File: config.mk
export PLATFORM = asap7
export DESIGN_NAME = inst_fetch_queue_flat
export DESIGN_NICKNAME = d
export VERILOG_FILES = /design/src/rtl/inst_fetch_queue_if.sv /design/src/rtl/inst_fetch_queue.sv /design/src/flat_wrapper.sv
export SDC_FILE = /design/constraint.sdc
export NUM_CORES = 1
export LEC_CHECK = 0
export BUFFER_PORTS_ARGS = -buffer_cell BUFx2_ASAP7_75t_R
export CAP_MARGIN = 10
export CORE_MARGIN = 1
export CORE_UTILIZATION = 45
export CORNER = TC
export DETAILED_ROUTE_END_ITERATION = 8
export PLACE_DENSITY = 0.65
export SYNTH_ARGS = -nofsm -noshare
export SYNTH_HDL_FRONTEND = slang
export SYNTH_SLANG_ARGS = --single-unit
File: constraint.sdc
# times in ps, capacitances in fF
create_clock -name clk -period 870 [get_ports clk]
set_input_delay 0 -clock clk [delete_from_list [all_inputs] [get_ports clk]]
set_output_delay 0 -clock clk [all_outputs]
set_load 0.5 [all_outputs]
File: src/rtl/inst_fetch_queue_if.sv
// Fetch-queue signal bundle: PC-stage handshake, SRAM-like instruction bus, decode handshake and flush.
interface inst_fetch_queue_if;
   logic [31:0] fetch_pc;
   logic        fetch_valid;
   logic        fetch_accept;
   logic        inst_req;
   logic [31:0] inst_addr;
   logic        inst_addr_ok;
   logic        inst_data_ok;
   logic [31:0] inst_rdata;
   logic        flush;
   logic        id_valid;
   logic        id_ready;
   logic [31:0] id_pc;
   logic [31:0] id_inst;
   logic        id_adel;

   modport master (
      input  fetch_pc, fetch_valid, inst_addr_ok, inst_data_ok, inst_rdata, flush, id_ready,
      output fetch_accept, inst_req, inst_addr, id_valid, id_pc, id_inst, id_adel
   );

   modport slave (
      output fetch_pc, fetch_valid, inst_addr_ok, inst_data_ok, inst_rdata, flush, id_ready,
      input  fetch_accept, inst_req, inst_addr, id_valid, id_pc, id_inst, id_adel
   );
endinterface

File: src/rtl/inst_fetch_queue.sv
// In-order fetch queue: issues PCs to the instruction bus and buffers responses for decode; data_ok in N -> id_valid in N+1.
// Backpressure: inst_req/fetch_accept held low while buffered + in-flight + to-be-discarded responses fill DEPTH credits.
module inst_fetch_queue #(
   parameter int DEPTH = 4
) (
   input  logic               clk,
   input  logic               rst_n,
   inst_fetch_queue_if.master ifq
);
   localparam int            AW      = $clog2(DEPTH);
   localparam logic [AW+1:0] DEPTH_W = DEPTH[AW+1:0];

   typedef logic [AW:0]   ptr_t;
   typedef logic [AW-1:0] idx_t;

   typedef struct packed {
      logic [31:0] pc;
      logic [31:0] inst;
      logic        adel;
      logic        filled;
   } entry_t;

   entry_t ent_q [DEPTH];
   ptr_t   alloc_ptr;
   ptr_t   fill_ptr;
   ptr_t   rd_ptr;
   ptr_t   discard;

   ptr_t          used;
   ptr_t          in_flight;
   logic [AW+1:0] occupancy;
   logic          credit;
   logic          aligned;
   logic          hs;
   logic          mis_acc;
   logic          drop;
   logic          fill;
   logic          pop;
   idx_t          alloc_idx;
   idx_t          fill_idx;
   idx_t          rd_idx;
   entry_t        head;

   assign used      = alloc_ptr - rd_ptr;
   assign in_flight = alloc_ptr - fill_ptr;
   assign occupancy = {1'b0, used} + {1'b0, discard};
   assign credit    = occupancy < DEPTH_W;

   assign alloc_idx = alloc_ptr[AW-1:0];
   assign fill_idx  = fill_ptr[AW-1:0];
   assign rd_idx    = rd_ptr[AW-1:0];

   assign aligned        = ifq.fetch_pc[1:0] == 2'b00;
   assign ifq.inst_req   = ifq.fetch_valid & aligned & credit & ~ifq.flush;
   assign ifq.inst_addr  = ifq.fetch_pc;
   assign hs             = ifq.inst_req & ifq.inst_addr_ok;

   // A misaligned PC bypasses the bus, so it may only enter once everything ahead of it has its data.
   assign mis_acc = ifq.fetch_valid & ~aligned & credit & ~ifq.flush
                  & (fill_ptr == alloc_ptr) & (discard == '0);
   assign ifq.fetch_accept = hs | mis_acc;

   // Responses owed to pre-flush requests are always older, so they are drained first.
   // A same-cycle handshake counts as outstanding: the bus may answer in the request cycle.
   assign drop = ifq.inst_data_ok & (discard != '0);
   assign fill = ifq.inst_data_ok & (discard == '0) & ((in_flight != '0) | hs);

   assign head         = ent_q[rd_idx];
   assign ifq.id_valid = (used != '0) & head.filled;
   assign ifq.id_pc    = head.pc;
   assign ifq.id_inst  = head.inst;
   assign ifq.id_adel  = head.adel;
   assign pop          = ifq.id_valid & ifq.id_ready;

   always_ff @(posedge clk or negedge rst_n) begin
      if (!rst_n) begin
         for (int i = 0; i < DEPTH; i++) begin
            ent_q[i] <= '0;
         end
         alloc_ptr <= '0;
         fill_ptr  <= '0;
         rd_ptr    <= '0;
         discard   <= '0;
      end else if (ifq.flush) begin
         // Unfilled entries become debt; a same-cycle response has already paid one off.
         discard  <= discard + in_flight - {{AW{1'b0}}, drop | fill};
         fill_ptr <= alloc_ptr;
         rd_ptr   <= alloc_ptr;
      end else begin
         if (hs) begin
            ent_q[alloc_idx].pc     <= ifq.fetch_pc;
            ent_q[alloc_idx].inst   <= '0;
            ent_q[alloc_idx].adel   <= 1'b0;
            ent_q[alloc_idx].filled <= 1'b0;
            alloc_ptr               <= alloc_ptr + 1'b1;
         end else if (mis_acc) begin
            ent_q[alloc_idx].pc     <= ifq.fetch_pc;
            ent_q[alloc_idx].inst   <= '0;
            ent_q[alloc_idx].adel   <= 1'b1;
            ent_q[alloc_idx].filled <= 1'b1;
            alloc_ptr               <= alloc_ptr + 1'b1;
         end

         // Placed after the allocation so a same-cycle fill of the new entry wins on inst/filled.
         if (fill) begin
            ent_q[fill_idx].inst   <= ifq.inst_rdata;
            ent_q[fill_idx].filled <= 1'b1;
            fill_ptr               <= fill_ptr + 1'b1;
         end else if (mis_acc) begin
            fill_ptr <= fill_ptr + 1'b1;
         end

         if (drop) begin
            discard <= discard - 1'b1;
         end

         if (pop) begin
            rd_ptr <= rd_ptr + 1'b1;
         end
      end
   end
endmodule

File: src/flat_wrapper.sv
// flat-port wrapper written by rule: the top's interface ports become plain ports
module inst_fetch_queue_flat 
#(
   parameter int DEPTH = 4
)
  (clk, rst_n, ifq_fetch_pc, ifq_fetch_valid, ifq_inst_addr_ok, ifq_inst_data_ok, ifq_inst_rdata, ifq_flush, ifq_id_ready, ifq_fetch_accept, ifq_inst_req, ifq_inst_addr, ifq_id_valid, ifq_id_pc, ifq_id_inst, ifq_id_adel);
  inst_fetch_queue_if ifq_i ();
  input  logic clk;
  input  logic rst_n;
  input wire logic [$bits(ifq_i.fetch_pc)-1:0] ifq_fetch_pc;
  input wire logic [$bits(ifq_i.fetch_valid)-1:0] ifq_fetch_valid;
  input wire logic [$bits(ifq_i.inst_addr_ok)-1:0] ifq_inst_addr_ok;
  input wire logic [$bits(ifq_i.inst_data_ok)-1:0] ifq_inst_data_ok;
  input wire logic [$bits(ifq_i.inst_rdata)-1:0] ifq_inst_rdata;
  input wire logic [$bits(ifq_i.flush)-1:0] ifq_flush;
  input wire logic [$bits(ifq_i.id_ready)-1:0] ifq_id_ready;
  output wire logic [$bits(ifq_i.fetch_accept)-1:0] ifq_fetch_accept;
  output wire logic [$bits(ifq_i.inst_req)-1:0] ifq_inst_req;
  output wire logic [$bits(ifq_i.inst_addr)-1:0] ifq_inst_addr;
  output wire logic [$bits(ifq_i.id_valid)-1:0] ifq_id_valid;
  output wire logic [$bits(ifq_i.id_pc)-1:0] ifq_id_pc;
  output wire logic [$bits(ifq_i.id_inst)-1:0] ifq_id_inst;
  output wire logic [$bits(ifq_i.id_adel)-1:0] ifq_id_adel;
  assign ifq_i.fetch_pc = ifq_fetch_pc;
  assign ifq_i.fetch_valid = ifq_fetch_valid;
  assign ifq_i.inst_addr_ok = ifq_inst_addr_ok;
  assign ifq_i.inst_data_ok = ifq_inst_data_ok;
  assign ifq_i.inst_rdata = ifq_inst_rdata;
  assign ifq_i.flush = ifq_flush;
  assign ifq_i.id_ready = ifq_id_ready;
  assign ifq_fetch_accept = ifq_i.fetch_accept;
  assign ifq_inst_req = ifq_i.inst_req;
  assign ifq_inst_addr = ifq_i.inst_addr;
  assign ifq_id_valid = ifq_i.id_valid;
  assign ifq_id_pc = ifq_i.id_pc;
  assign ifq_id_inst = ifq_i.id_inst;
  assign ifq_id_adel = ifq_i.id_adel;
  inst_fetch_queue #(.DEPTH(DEPTH)) u_core (.clk(clk), .rst_n(rst_n), .ifq(ifq_i));
endmodule
==> results of run 1 <==
## logic make-up after synthesis
logic type / synth area share [%]
AOI/OAI and AO/OA: 25.2
xor gates and xnor gates: 1.43
adders and majority gates: 0.286
buffers and inverters: 9.89
DFF: 48.9
other: 0.0205
and+or+nand+nor: 14.3
## routing by layer
layer	track usage (%)	share of wire [%]	up-vias
M6	0	0	0
M2	24.5	37	8960
M5	1.68	2.6	0
M7	0	0	-
M1	-	-	5910
M3	21.8	51	988
M4	1.93	10	125
## cells in the mapped netlist, drive strengths merged
cell type,instances,share of area (%)
AO21,230,9.4
OR5,2,0.11
NAND3,1,0.075
XOR2,3,0.23
INV,176,3.6
AOI21,8,0.44
OR2,42,1.7
OR4,4,0.19
OA21,8,0.38
NAND2,80,3.3
OAI22,1,0.068
OAI21,40,2.2
AO221,2,0.14
TIEHI,1,0.020
AND4,6,0.29
AO22,96,6.5
FA,3,0.29
AND2,17,0.70
OA22,1,0.068
XNOR2,16,1.2
DFFASRHQN,276,49
OA211,69,3.8
AO32,33,1.8
AND5,2,0.19
AOI22,2,0.14
OR3,4,0.16
AND3,17,0.77
AOI221,2,0.19
AO222,1,0.082
BUF,142,6.3
NOR2,166,6.8
## cells in the final DEF, fill, tap and decap left out, drive strengths merged, types with 3 or more instances in the layout
master and instances:
OR3 4, BUF 550, XOR2 3, AO22 96, TIEHI 276, OA21 8, OAI21 40, DFFASRHQN 276
AND3 17, NAND2 80, AO21 230, XNOR2 16, INV 181, AND2 17, AND4 6, OR4 4
NOR2 166, AOI21 8, OA211 69, OR2 42, FA 3, AO32 33
## flip-flops by register name, summed over array words and instances, names as in the netlist
register and flops:
u_core.discard 3, u_core.alloc_ptr 3, u_core.fill_ptr 3, u_core.ent_q 264, u_core.rd_ptr 3
## power groups by stage
stage,logic [uW],clock network (uW),registers [uW]
4_1_cts,756,288,552
3_5_place_dp,709,0,560
3_3_place_gp,704,0,558
5_1_grt,796,298,558
6_report,754,285,552
2_1_floorplan,593,0,540
## stage by stage
step | instance area (um^2) | cells | hold WS, ps | total power (uW)
floorplan | 226 | 1726 | -21.2 | 1130
global placement | 231 | 1927 | 22.6 | 1260
detailed placement | 231 | 1929 | 19.9 | 1270
CTS | 263 | 2298 | 0.798 | 1600
global route | 263 | 2299 | 2.55 | 1650
finish | 263 | 2299 | 3.63 | 1590
## cell type report
cell class	count	area [um^2]	area share [%]
Clock buffer	23	6.05	2.30
Clock inverter	5	0.496	0.189
Inverter	176	7.73	2.94
Multi-Input combinational cell	856	88.0	33.5
Sequential cell	276	105	39.8
Tap cell	160	4.67	1.78
Tie cell	276	12.1	4.59
Timing Repair Buffer	527	39.2	14.9
## critical path, delay by kind of cell, from the launching register on
kind	cells	cell delay (ps)
and+or+nand+nor	3	197
adders and majority gates	1	87
AOI/OAI and AO/OA	3	136
DFF	1	90
buffers and inverters	2	93
## how the worst max path moves through the flow
| stage | start | end | slack (ps) | cells past startpoint |
|---|---|---|---|---|
| after floorplan | u_core.rd_ptr[0]$_DFFE_PN0P_ | u_core.discard[2]$_DFFE_PN0P_ | 252 | 17 |
| final | u_core.alloc_ptr[1]$_DFFE_PN0P_ | u_core.ent_q[8]$_DFFE_PN0N_ | 245 | 9 |
| after CTS | u_core.alloc_ptr[1]$_DFFE_PN0P_ | u_core.ent_q[8]$_DFFE_PN0N_ | 251 | 9 |
| after global routing | u_core.alloc_ptr[1]$_DFFE_PN0P_ | u_core.ent_q[8]$_DFFE_PN0N_ | 221 | 9 |
| after detailed placement | u_core.alloc_ptr[1]$_DFFE_PN0P_ | u_core.ent_q[8]$_DFFE_PN0N_ | 258 | 9 |
| after global placement | u_core.alloc_ptr[1]$_DFFE_PN0P_ | u_core.ent_q[10]$_DFFE_PN0N_ | 239 | 8 |
## timing repair
action / in CTS / in global routing
hold buffers: 341 / 1
setup buffers: 0 / 0
endpoints found under the hold margin: 394 / 1
==> impl_metrics.json, run 1 <==
{
  "num_rows": 80,
  "wire_length_on_m4_um": 490,
  "die-height_um": 23.8,
  "track_usage_pct": 10.2,
  "drt-wirelength-per-cell_um": 2.10,
  "drt_first_iter_violations": 520,
  "via_count": 15983,
  "layout-drive-gt1-share_pct": 37.9,
  "antenna_cells_inserted": 0,
  "nNetsFinal": 2204,
  "min_to": "u_core.ent_q[71]$_DFFE_PN0N_",
  "p_sw_uw": 548,
  "crit_path_max_fanout": 66,
  "route.detailed.drc": 0,
  "gp_congestion": 0.536,
  "totalWireLength_mm": 4.82,
  "p_int_uw": 1040,
  "clock-skew-final_ps": 8.17,
  "crit_path_cell_trace": "INVx1 -> FAx1 -> OR2x2 -> OA22x2 -> AND4x2 -> AND3x4 -> AOI21x1 -> BUFx6f -> AO32x1",
  "hold_path_depth": 6,
  "clkLatencyLatePin_ps": 89,
  "synth.cell_area_um2": 214,
  "cp-start-kind": "register",
  "critical_path.reg2reg.startpoint": "u_core.alloc_ptr[1]$_DFFE_PN0P_",
  "max-cap-violations": 0,
  "synth_cell_types": 41,
  "power.switching_fraction_pct": 34.4,
  "io_buffers": 170,
  "die_w_um": 23.8,
  "final-setup-viol-count": 0,
  "p_clk_share_pct": 17.9,
  "achievable-frequency_mhz": 1600,
  "min_period_over_period_pct": 71.8,
  "cts_made_buffers": 17,
  "clk_transition_reported_paths_ps": 19,
  "hold_violations_final": 0,
  "m3RoutedLength_mm": 2.44,
  "total_leakage_power_uw": 0.196,
  "slew_headroom_pct": 1.49,
  "global_route.overflow_total": 0,
  "synthToLayoutAreaGrowth_pct": 22.9,
  "setup_tns_ps": 0,
  "setup_repair_after_global_routing_missed_its_margin": "no",
  "vias_per_cell": 6.95,
  "total_power_per_unit_cell_area_mw_per_mm2": 6060,
  "worst_ep_required_time_ps": 949,
  "worst-setup-path-type": "register to register",
  "firstDrtPassIters": 4,
  "pin_count_of_the_biggest_net_entering_global_routing": 125,
  "wirelength_m2_mm": 1.77,
  "comb_power_share_pct": 47.4,
  "clock_sinks": 276,
  "pre_cts_ws_ps": 258,
  "cts.htree.levels": 1,
  "synth_sequential_area_ratio_pct": 48.9,
  "power.sequential.fraction_pct": 34.7,
  "die_ar_um2": 566,
  "post-route-min-period_ps": 625,
  "cts_max_path_buffers": 3,
  "worst_path_largest_cell_delay_ps": 99,
  "first_pass_grt_wire_length_mm": 7.70,
  "cp_capture_type": "register",
  "filler_cell_count": 2421,
  "pin_count": 171,
  "synth_area_per_cell_um2": 0.147,
  "crit_path_top_delay_cell": "AND3x4_ASAP7_75t_R",
  "max_slew.worst_pin.slew_ps": 315,
  "synthesis.yosys.warnings": 1,
  "floorplan.core_area_um2": 470,
  "worst_r2r_path_depth": 9,
  "dp_hpwl_mm": 2.71,
  "drtAntennaViolNets": 0,
  "final_util_pct": 55.9,
  "post_synth_inst_count": 1451,
  "type_of_the_most_critical_hold_path": "input port to register",
  "first_global_vias": 15069,
  "ir_drop_uv": 3440,
  "tritoncts": "built",
  "drv_slew": 0,
  "ys_seq_elements": 276,
  "worst-r2r-setup-slack_ps": 245,
  "run_status": "complete, no violations",
  "worstPathArrival_ps": 703,
  "reg2reg_to": "u_core.ent_q[8]$_DFFE_PN0N_",
  "effective_utilization_at_floorplan_pct": 45.5,
  "finalWorstSetupSlack_ps": 245,
  "hp-start": "ifq_inst_rdata[3]",
  "cts.root.buffer_cell": "BUFx8_ASAP7_75t_R"
}
Power figures use the tool's default switching activity.
==> run 2, diff against run 1 <==
--- a/config.mk
+++ b/config.mk
@@ -11,7 +11,7 @@
 export CORE_UTILIZATION = 45
 export CORNER = TC
 export DETAILED_ROUTE_END_ITERATION = 8
-export PLACE_DENSITY = 0.65
+export PLACE_DENSITY = 0.68
 export SYNTH_ARGS = -nofsm -noshare
 export SYNTH_HDL_FRONTEND = slang
 export SYNTH_SLANG_ARGS = --single-unit
==> constraint.sdc (replaced) <==
# times in ps, capacitances in fF
create_clock -name clk -period 510 [get_ports clk]
set_input_delay 0 -clock clk [delete_from_list [all_inputs] [get_ports clk]]
set_output_delay 0 -clock clk [all_outputs]
set_load 0.5 [all_outputs]
==> impl_metrics.json, run 2 (same netlist as run 1, synthesis figures left out) <==
{
  "commonest_non_fill_non_tap_cell_in_the_layout": "BUFx2_ASAP7_75t_R",
  "clock-skew-final_ps": 10.3,
  "total_power_per_unit_cell_area_mw_per_mm2": 10300,
  "hold_violations_final": 2,
  "placed_cells_incl_taps": 1949,
  "pin_count": 171,
  "totalWireLength_mm": 4.82,
  "worst-setup-path-type": "register to output port",
  "cp_capture_type": "output port",
  "nNetsFinal": 2224,
  "drv_slew": 171,
  "die_ar_um2": 566,
  "power.switching_fraction_pct": 34.3,
  "dp_hpwl_mm": 2.74,
  "total_power_uw": 2730,
  "drt_first_iter_violations": 472,
  "largest-register": "u_core.ent_q",
  "timing.critical_path.max_delay_family": "buffers and inverters",
  "pre_cts_ws_ps": 33.8,
  "clock_sinks": 276,
  "synthToLayoutAreaGrowth_pct": 24.2,
  "first_pass_grt_wire_length_mm": 7.66,
  "worst_ep_required_time_ps": 510,
  "via_count": 15873,
  "post_cts_hold_buffer_count": 341,
  "p_int_uw": 1790,
  "clk_transition_reported_paths_ps": 17,
  "power.sequential.fraction_pct": 34.2,
  "layout-drive-gt1-share_pct": 38.6,
  "p_sw_uw": 936,
  "wirelength_m2_mm": 1.73,
  "global_route.overflow_total": 0,
  "achievable-frequency_mhz": 2060,
  "cts.htree.levels": 1,
  "crit_path_max_fanout": 181,
  "worstPathArrival_ps": 485,
  "crit_path_cell_trace": "BUFx10 -> INVx2 -> BUFx3 -> OAI21x1 -> AO21x1 -> BUFx2",
  "filler_cell_count": 2404,
  "finalWorstSetupSlack_ps": 24.5,
  "cts_max_path_buffers": 3,
  "firstDrtPassIters": 4,
  "tritoncts": "built",
  "total_leakage_power_uw": 0.201,
  "cts.repair_timing.setup_buffer_count": 0,
  "comb_power_share_pct": 48.2,
  "effective_utilization_at_floorplan_pct": 45.5,
  "pin_count_of_the_biggest_net_entering_global_routing": 182,
  "cp-start-kind": "register",
  "m3RoutedLength_mm": 2.49,
  "min_period_over_period_pct": 95.2,
  "antenna_cells_inserted": 0,
  "die-height_um": 23.8,
  "clkLatencyLatePin_ps": 87,
  "first_global_vias": 14862,
  "vias_per_cell": 6.84,
  "cts.root.buffer_cell": "BUFx8_ASAP7_75t_R",
  "worstPathBufferInverterCount": 4,
  "largest_register_ffs": 264,
  "floorplan.core_area_um2": 470,
  "slew_headroom_pct": -51.3,
  "ir_drop_uv": 5970,
  "final_cells": 2320,
  "max-cap-violations": 0,
  "max_slew.worst_pin.slew_ps": 484,
  "track_usage_pct": 10.2,
  "die_w_um": 23.8,
  "drtAntennaViolNets": 0,
  "route.detailed.drc": 0,
  "type_of_the_most_critical_hold_path": "input port to async pin",
  "crit_path_top_delay_cell": "DFFASRHQNx1_ASAP7_75t_R",
  "worst_hold_slack_across_all_endpoints_ps": -1.07,
  "num_rows": 80,
  "io_buffers": 170,
  "wire_length_on_m4_um": 491,
  "setup_repair_after_global_routing_missed_its_margin": "no",
  "run_status": "complete, but fails checks",
  "drt-wirelength-per-cell_um": 2.08,
  "violated_checks": "negative hold slack, max-slew violations",
  "worst_path_largest_cell_delay_ps": 71,
  "gp_congestion": 0.556,
  "post-route-min-period_ps": 485,
  "cts_made_buffers": 17,
  "final-setup-viol-count": 0,
  "p_clk_share_pct": 17.5,
  "most-common-layout-cells": "BUFx2_ASAP7_75t_R (511), DFFASRHQNx1_ASAP7_75t_R (276), TIEHIx1_ASAP7_75t_R (276)"
}
==> run 2: power groups by stage <==
stage | Clock (uW) | Combinational, uW | Sequential [uW]
after floorplan | 0 | 1020 | 922
after global placement | 0 | 1220 | 944
after detailed placement | 0 | 1240 | 947
after CTS | 485 | 1320 | 934
after global routing | 502 | 1380 | 944
final | 479 | 1320 | 934
==> run 2: cell type report <==
type	instances	area, um^2	share of cell area (%)
Sequential cell	276	105	39.4
Timing Repair Buffer	547	41.7	15.7
Inverter	176	7.73	2.91
Clock inverter	7	0.816	0.307
Clock buffer	22	5.85	2.20
Tap cell	160	4.67	1.76
Multi-Input combinational cell	856	88.1	33.2
Tie cell	276	12.1	4.55
==> run 2: per-stage QoR <==
stage	TNS, ps	cell area, um^2	utilization [%]
6_report	0	266	56.5
5_1_grt	0	266	56.5
4_1_cts	0	265	56.5
3_5_place_dp	0	234	49.8
3_3_place_gp	0	234	49.8
2_1_floorplan	-53.9	226	-
==> run 2: path summary, 6_finish.rpt <==
check                      cells after the start                            start                       endpoint  slack (ps)
min                                            6                            rst_n  u_core.ent_q[223]$_DFFE_PN0N_          -1
max                                            6     u_core.rd_ptr[1]$_DFFE_PN0P_                   ifq_id_pc[3]          25
min in group clk                               6                ifq_inst_rdata[0]  u_core.ent_q[200]$_DFFE_PN0N_           8
max reg2reg                                   11  u_core.alloc_ptr[1]$_DFFE_PN0P_  u_core.ent_q[152]$_DFFE_PN0N_          25
min reg2reg                                    1    u_core.ent_q[199]$_DFFE_PN0N_  u_core.ent_q[199]$_DFFE_PN0N_          62
max in group asynchronous                      6                            rst_n   u_core.rd_ptr[2]$_DFFE_PN0P_         345
==> run 2: per-layer routing <==
metal | share of wire, % | up-vias | global-route usage [%]
M7 | 0 | - | 0
M6 | 0 | 0 | 0
M5 | 2.3 | 0 | 1.56
M4 | 10 | 114 | 2.02
M3 | 52 | 970 | 22.2
M2 | 36 | 8838 | 24.0
M1 | - | 5951 | -
==> run 2: worst reg2reg max path, stage delays in order (launching register included) <==
cell and delay, ps:
DFFASRHQNx1_ASAP7_75t_R 61, INVx1_ASAP7_75t_R 35, FAx1_ASAP7_75t_R 60, OR2x2_ASAP7_75t_R 33, OA22x2_ASAP7_75t_R 23, AND4x2_ASAP7_75t_R 35, BUFx3_ASAP7_75t_R 31, AO21x2_ASAP7_75t_R 47
AND5x2_ASAP7_75t_R 48, BUFx6f_ASAP7_75t_R 34, AO22x2_ASAP7_75t_R 39, BUFx2_ASAP7_75t_R 17
==> run 3, diff against run 2 <==
--- a/config.mk
+++ b/config.mk
@@ -11,6 +11,7 @@
 export CORE_UTILIZATION = 45
 export CORNER = TC
 export DETAILED_ROUTE_END_ITERATION = 8
+export GPL_TIMING_DRIVEN = 0
 export PLACE_DENSITY = 0.68
 export SYNTH_ARGS = -nofsm -noshare
 export SYNTH_HDL_FRONTEND = slang
==> impl_metrics.json, run 3 (same netlist as run 1, synthesis figures left out) <==
{
  "run_status": "complete, no violations",
  "total_leakage_power_uw": 0.217,
  "type_of_the_most_critical_hold_path": "input port to register",
  "largest_register_ffs": 264,
  "io_buffers": 170,
  "slew_headroom_pct": 21.3,
  "placed_cells_incl_taps": 2059,
  "dp_hpwl_mm": 3.94,
  "final_util_pct": 58.3,
  "commonest_non_fill_non_tap_cell_in_the_layout": "BUFx2_ASAP7_75t_R",
  "max-cap-violations": 0,
  "min_period_over_period_pct": 98.5,
  "p_int_uw": 1800,
  "drt-wirelength-per-cell_um": 2.48,
  "cts_made_buffers": 17,
  "cp-start-kind": "register",
  "cts.htree.levels": 1,
  "layout-drive-gt1-share_pct": 40.8,
  "nNetsFinal": 2305,
  "clk_transition_reported_paths_ps": 19,
  "worst_ep_required_time_ps": 574,
  "drtAntennaViolNets": 0,
  "effective_utilization_at_floorplan_pct": 45.5,
  "tritoncts": "built",
  "cts.root.buffer_cell": "BUFx8_ASAP7_75t_R",
  "worst-setup-path-type": "register to register",
  "cp_capture_type": "register",
  "firstDrtPassIters": 4,
  "p_sw_uw": 1010,
  "via_count": 17090,
  "drt_first_iter_violations": 474,
  "pin_count_of_the_biggest_net_entering_global_routing": 99,
  "achievable-frequency_mhz": 1990,
  "most-common-layout-cells": "BUFx2_ASAP7_75t_R (563), DFFASRHQNx1_ASAP7_75t_R (276), TIEHIx1_ASAP7_75t_R (276)",
  "clock_sinks": 276,
  "antenna_cells_inserted": 0,
  "final_cells": 2401,
  "vias_per_cell": 7.12,
  "cts_max_path_buffers": 3,
  "clkLatencyLatePin_ps": 88,
  "total_power_per_unit_cell_area_mw_per_mm2": 10300,
  "power.sequential.fraction_pct": 32.7,
  "num_rows": 80,
  "post-route-min-period_ps": 502,
  "dpl_cell_area_um2": 245,
  "final-setup-viol-count": 0,
  "comb_power_share_pct": 50.4,
  "pin_count": 171,
  "final_design_area_no_fill_um2": 274,
  "die_w_um": 23.8,
  "synthToLayoutAreaGrowth_pct": 28.2,
  "track_usage_pct": 12.5,
  "setup_repair_after_global_routing_missed_its_margin": "no",
  "totalWireLength_mm": 5.96,
  "crit_path_max_fanout": 10,
  "first_pass_grt_wire_length_mm": 8.85,
  "global_route.overflow_total": 0,
  "die_ar_um2": 566,
  "floorplan.core_area_um2": 470,
  "worst_hold_slack_across_all_endpoints_ps": 2.97,
  "die-height_um": 23.8,
  "total_power_uw": 2820,
  "max_slew.worst_pin.slew_ps": 252,
  "first_global_vias": 15744,
  "ir_drop_uv": 6630,
  "hold_violations_final": 0,
  "largest-register": "u_core.ent_q",
  "route.detailed.drc": 0,
  "power.switching_fraction_pct": 36.0,
  "p_clk_share_pct": 16.9,
  "gp_congestion": 0.589,
  "clock-skew-final_ps": 9.43,
  "worstPathArrival_ps": 566,
  "drv_slew": 0
}
==> run 3: cell count changes in the layout (fill, tap and decap cells not counted), sizes merged <==
cell     delta
BUF        +82
CKINVDC     -1
==> run 3: path summary, 6_finish.rpt <==
kind | from | end | slack [ps] | depth (start not counted)
max | u_core.alloc_ptr[0]$_DFFE_PN0P_ | u_core.ent_q[210]$_DFFE_PN0N_ | 8 | 13
min | ifq_inst_data_ok | u_core.discard[1]$_DFFE_PN0P_ | 3 | 6
max reg2reg | u_core.alloc_ptr[0]$_DFFE_PN0P_ | u_core.ent_q[210]$_DFFE_PN0N_ | 8 | 13
min reg2reg | u_core.ent_q[67]$_DFFE_PN0N_ | u_core.ent_q[67]$_DFFE_PN0N_ | 57 | 1
max in group asynchronous | rst_n | u_core.ent_q[256]$_DFFE_PN0N_ | 320 | 7
min in group asynchronous | rst_n | u_core.ent_q[216]$_DFFE_PN0N_ | 5 | 6
==> run 3: timing repair <==
action / 4_1_cts / 5_1_grt
hold buffers: 305 / 0
gates cloned: 0 / 0
endpoints found under the hold margin: 456 / 0
pin swaps: 7 / 2
setup endpoints to repair: 163 / 31
setup buffers: 8 / 2
==> run 3: area by class of cell <==
cell class	count	area, um^2
flip-flops and latches	276	105
well taps	160	4.67
clock buffers	23	5.89
tie cells	276	12.1
inverters	176	7.74
repair buffers	488	37.0
multi-input cells	856	88.1
plain buffers	140	13.4
fillers	2408	196
clock inverters	6	0.496
==> run 3: power by group through the flow <==
stage,clock network [uW],registers (uW),logic (uW)
6_report,477,921,1420
3_3_place_gp,0,937,1340
3_5_place_dp,0,934,1350
2_1_floorplan,0,922,1020
4_1_cts,476,921,1410
5_1_grt,493,929,1480
==> run 3: critical path, cell delays in order (launching register included) <==
cell                     delay, ps
DFFASRHQNx1_ASAP7_75t_R         68
BUFx6f_ASAP7_75t_R              31
NAND2x2_ASAP7_75t_R             15
FAx1_ASAP7_75t_R                55
OR2x2_ASAP7_75t_R               34
OA22x2_ASAP7_75t_R              23
AND4x2_ASAP7_75t_R              36
BUFx3_ASAP7_75t_R               29
BUFx3_ASAP7_75t_R               27
AO21x2_ASAP7_75t_R              32
BUFx4f_ASAP7_75t_R              30
AND2x2_ASAP7_75t_R              31
BUFx3_ASAP7_75t_R               32
AO22x2_ASAP7_75t_R              29
==> run 3: through the flow <==
step	setup WS (ps)	setup TNS, ps
5_1_grt	0.238	0
3_5_place_dp	-110	-2481
2_1_floorplan	-53.9	-53.9
4_1_cts	1.91	0
3_3_place_gp	-99.6	-2457
6_report	7.86	0
==> run 3: metal layers <==
metal	vias to the layer above	track usage (%)	wire [um]
M1	6113	-	-
M2	9522	28.6	2010
M3	1308	27.2	3050
M4	139	3.09	760
M5	4	1.82	139
M6	4	0	0
M7	-	0.0595	3
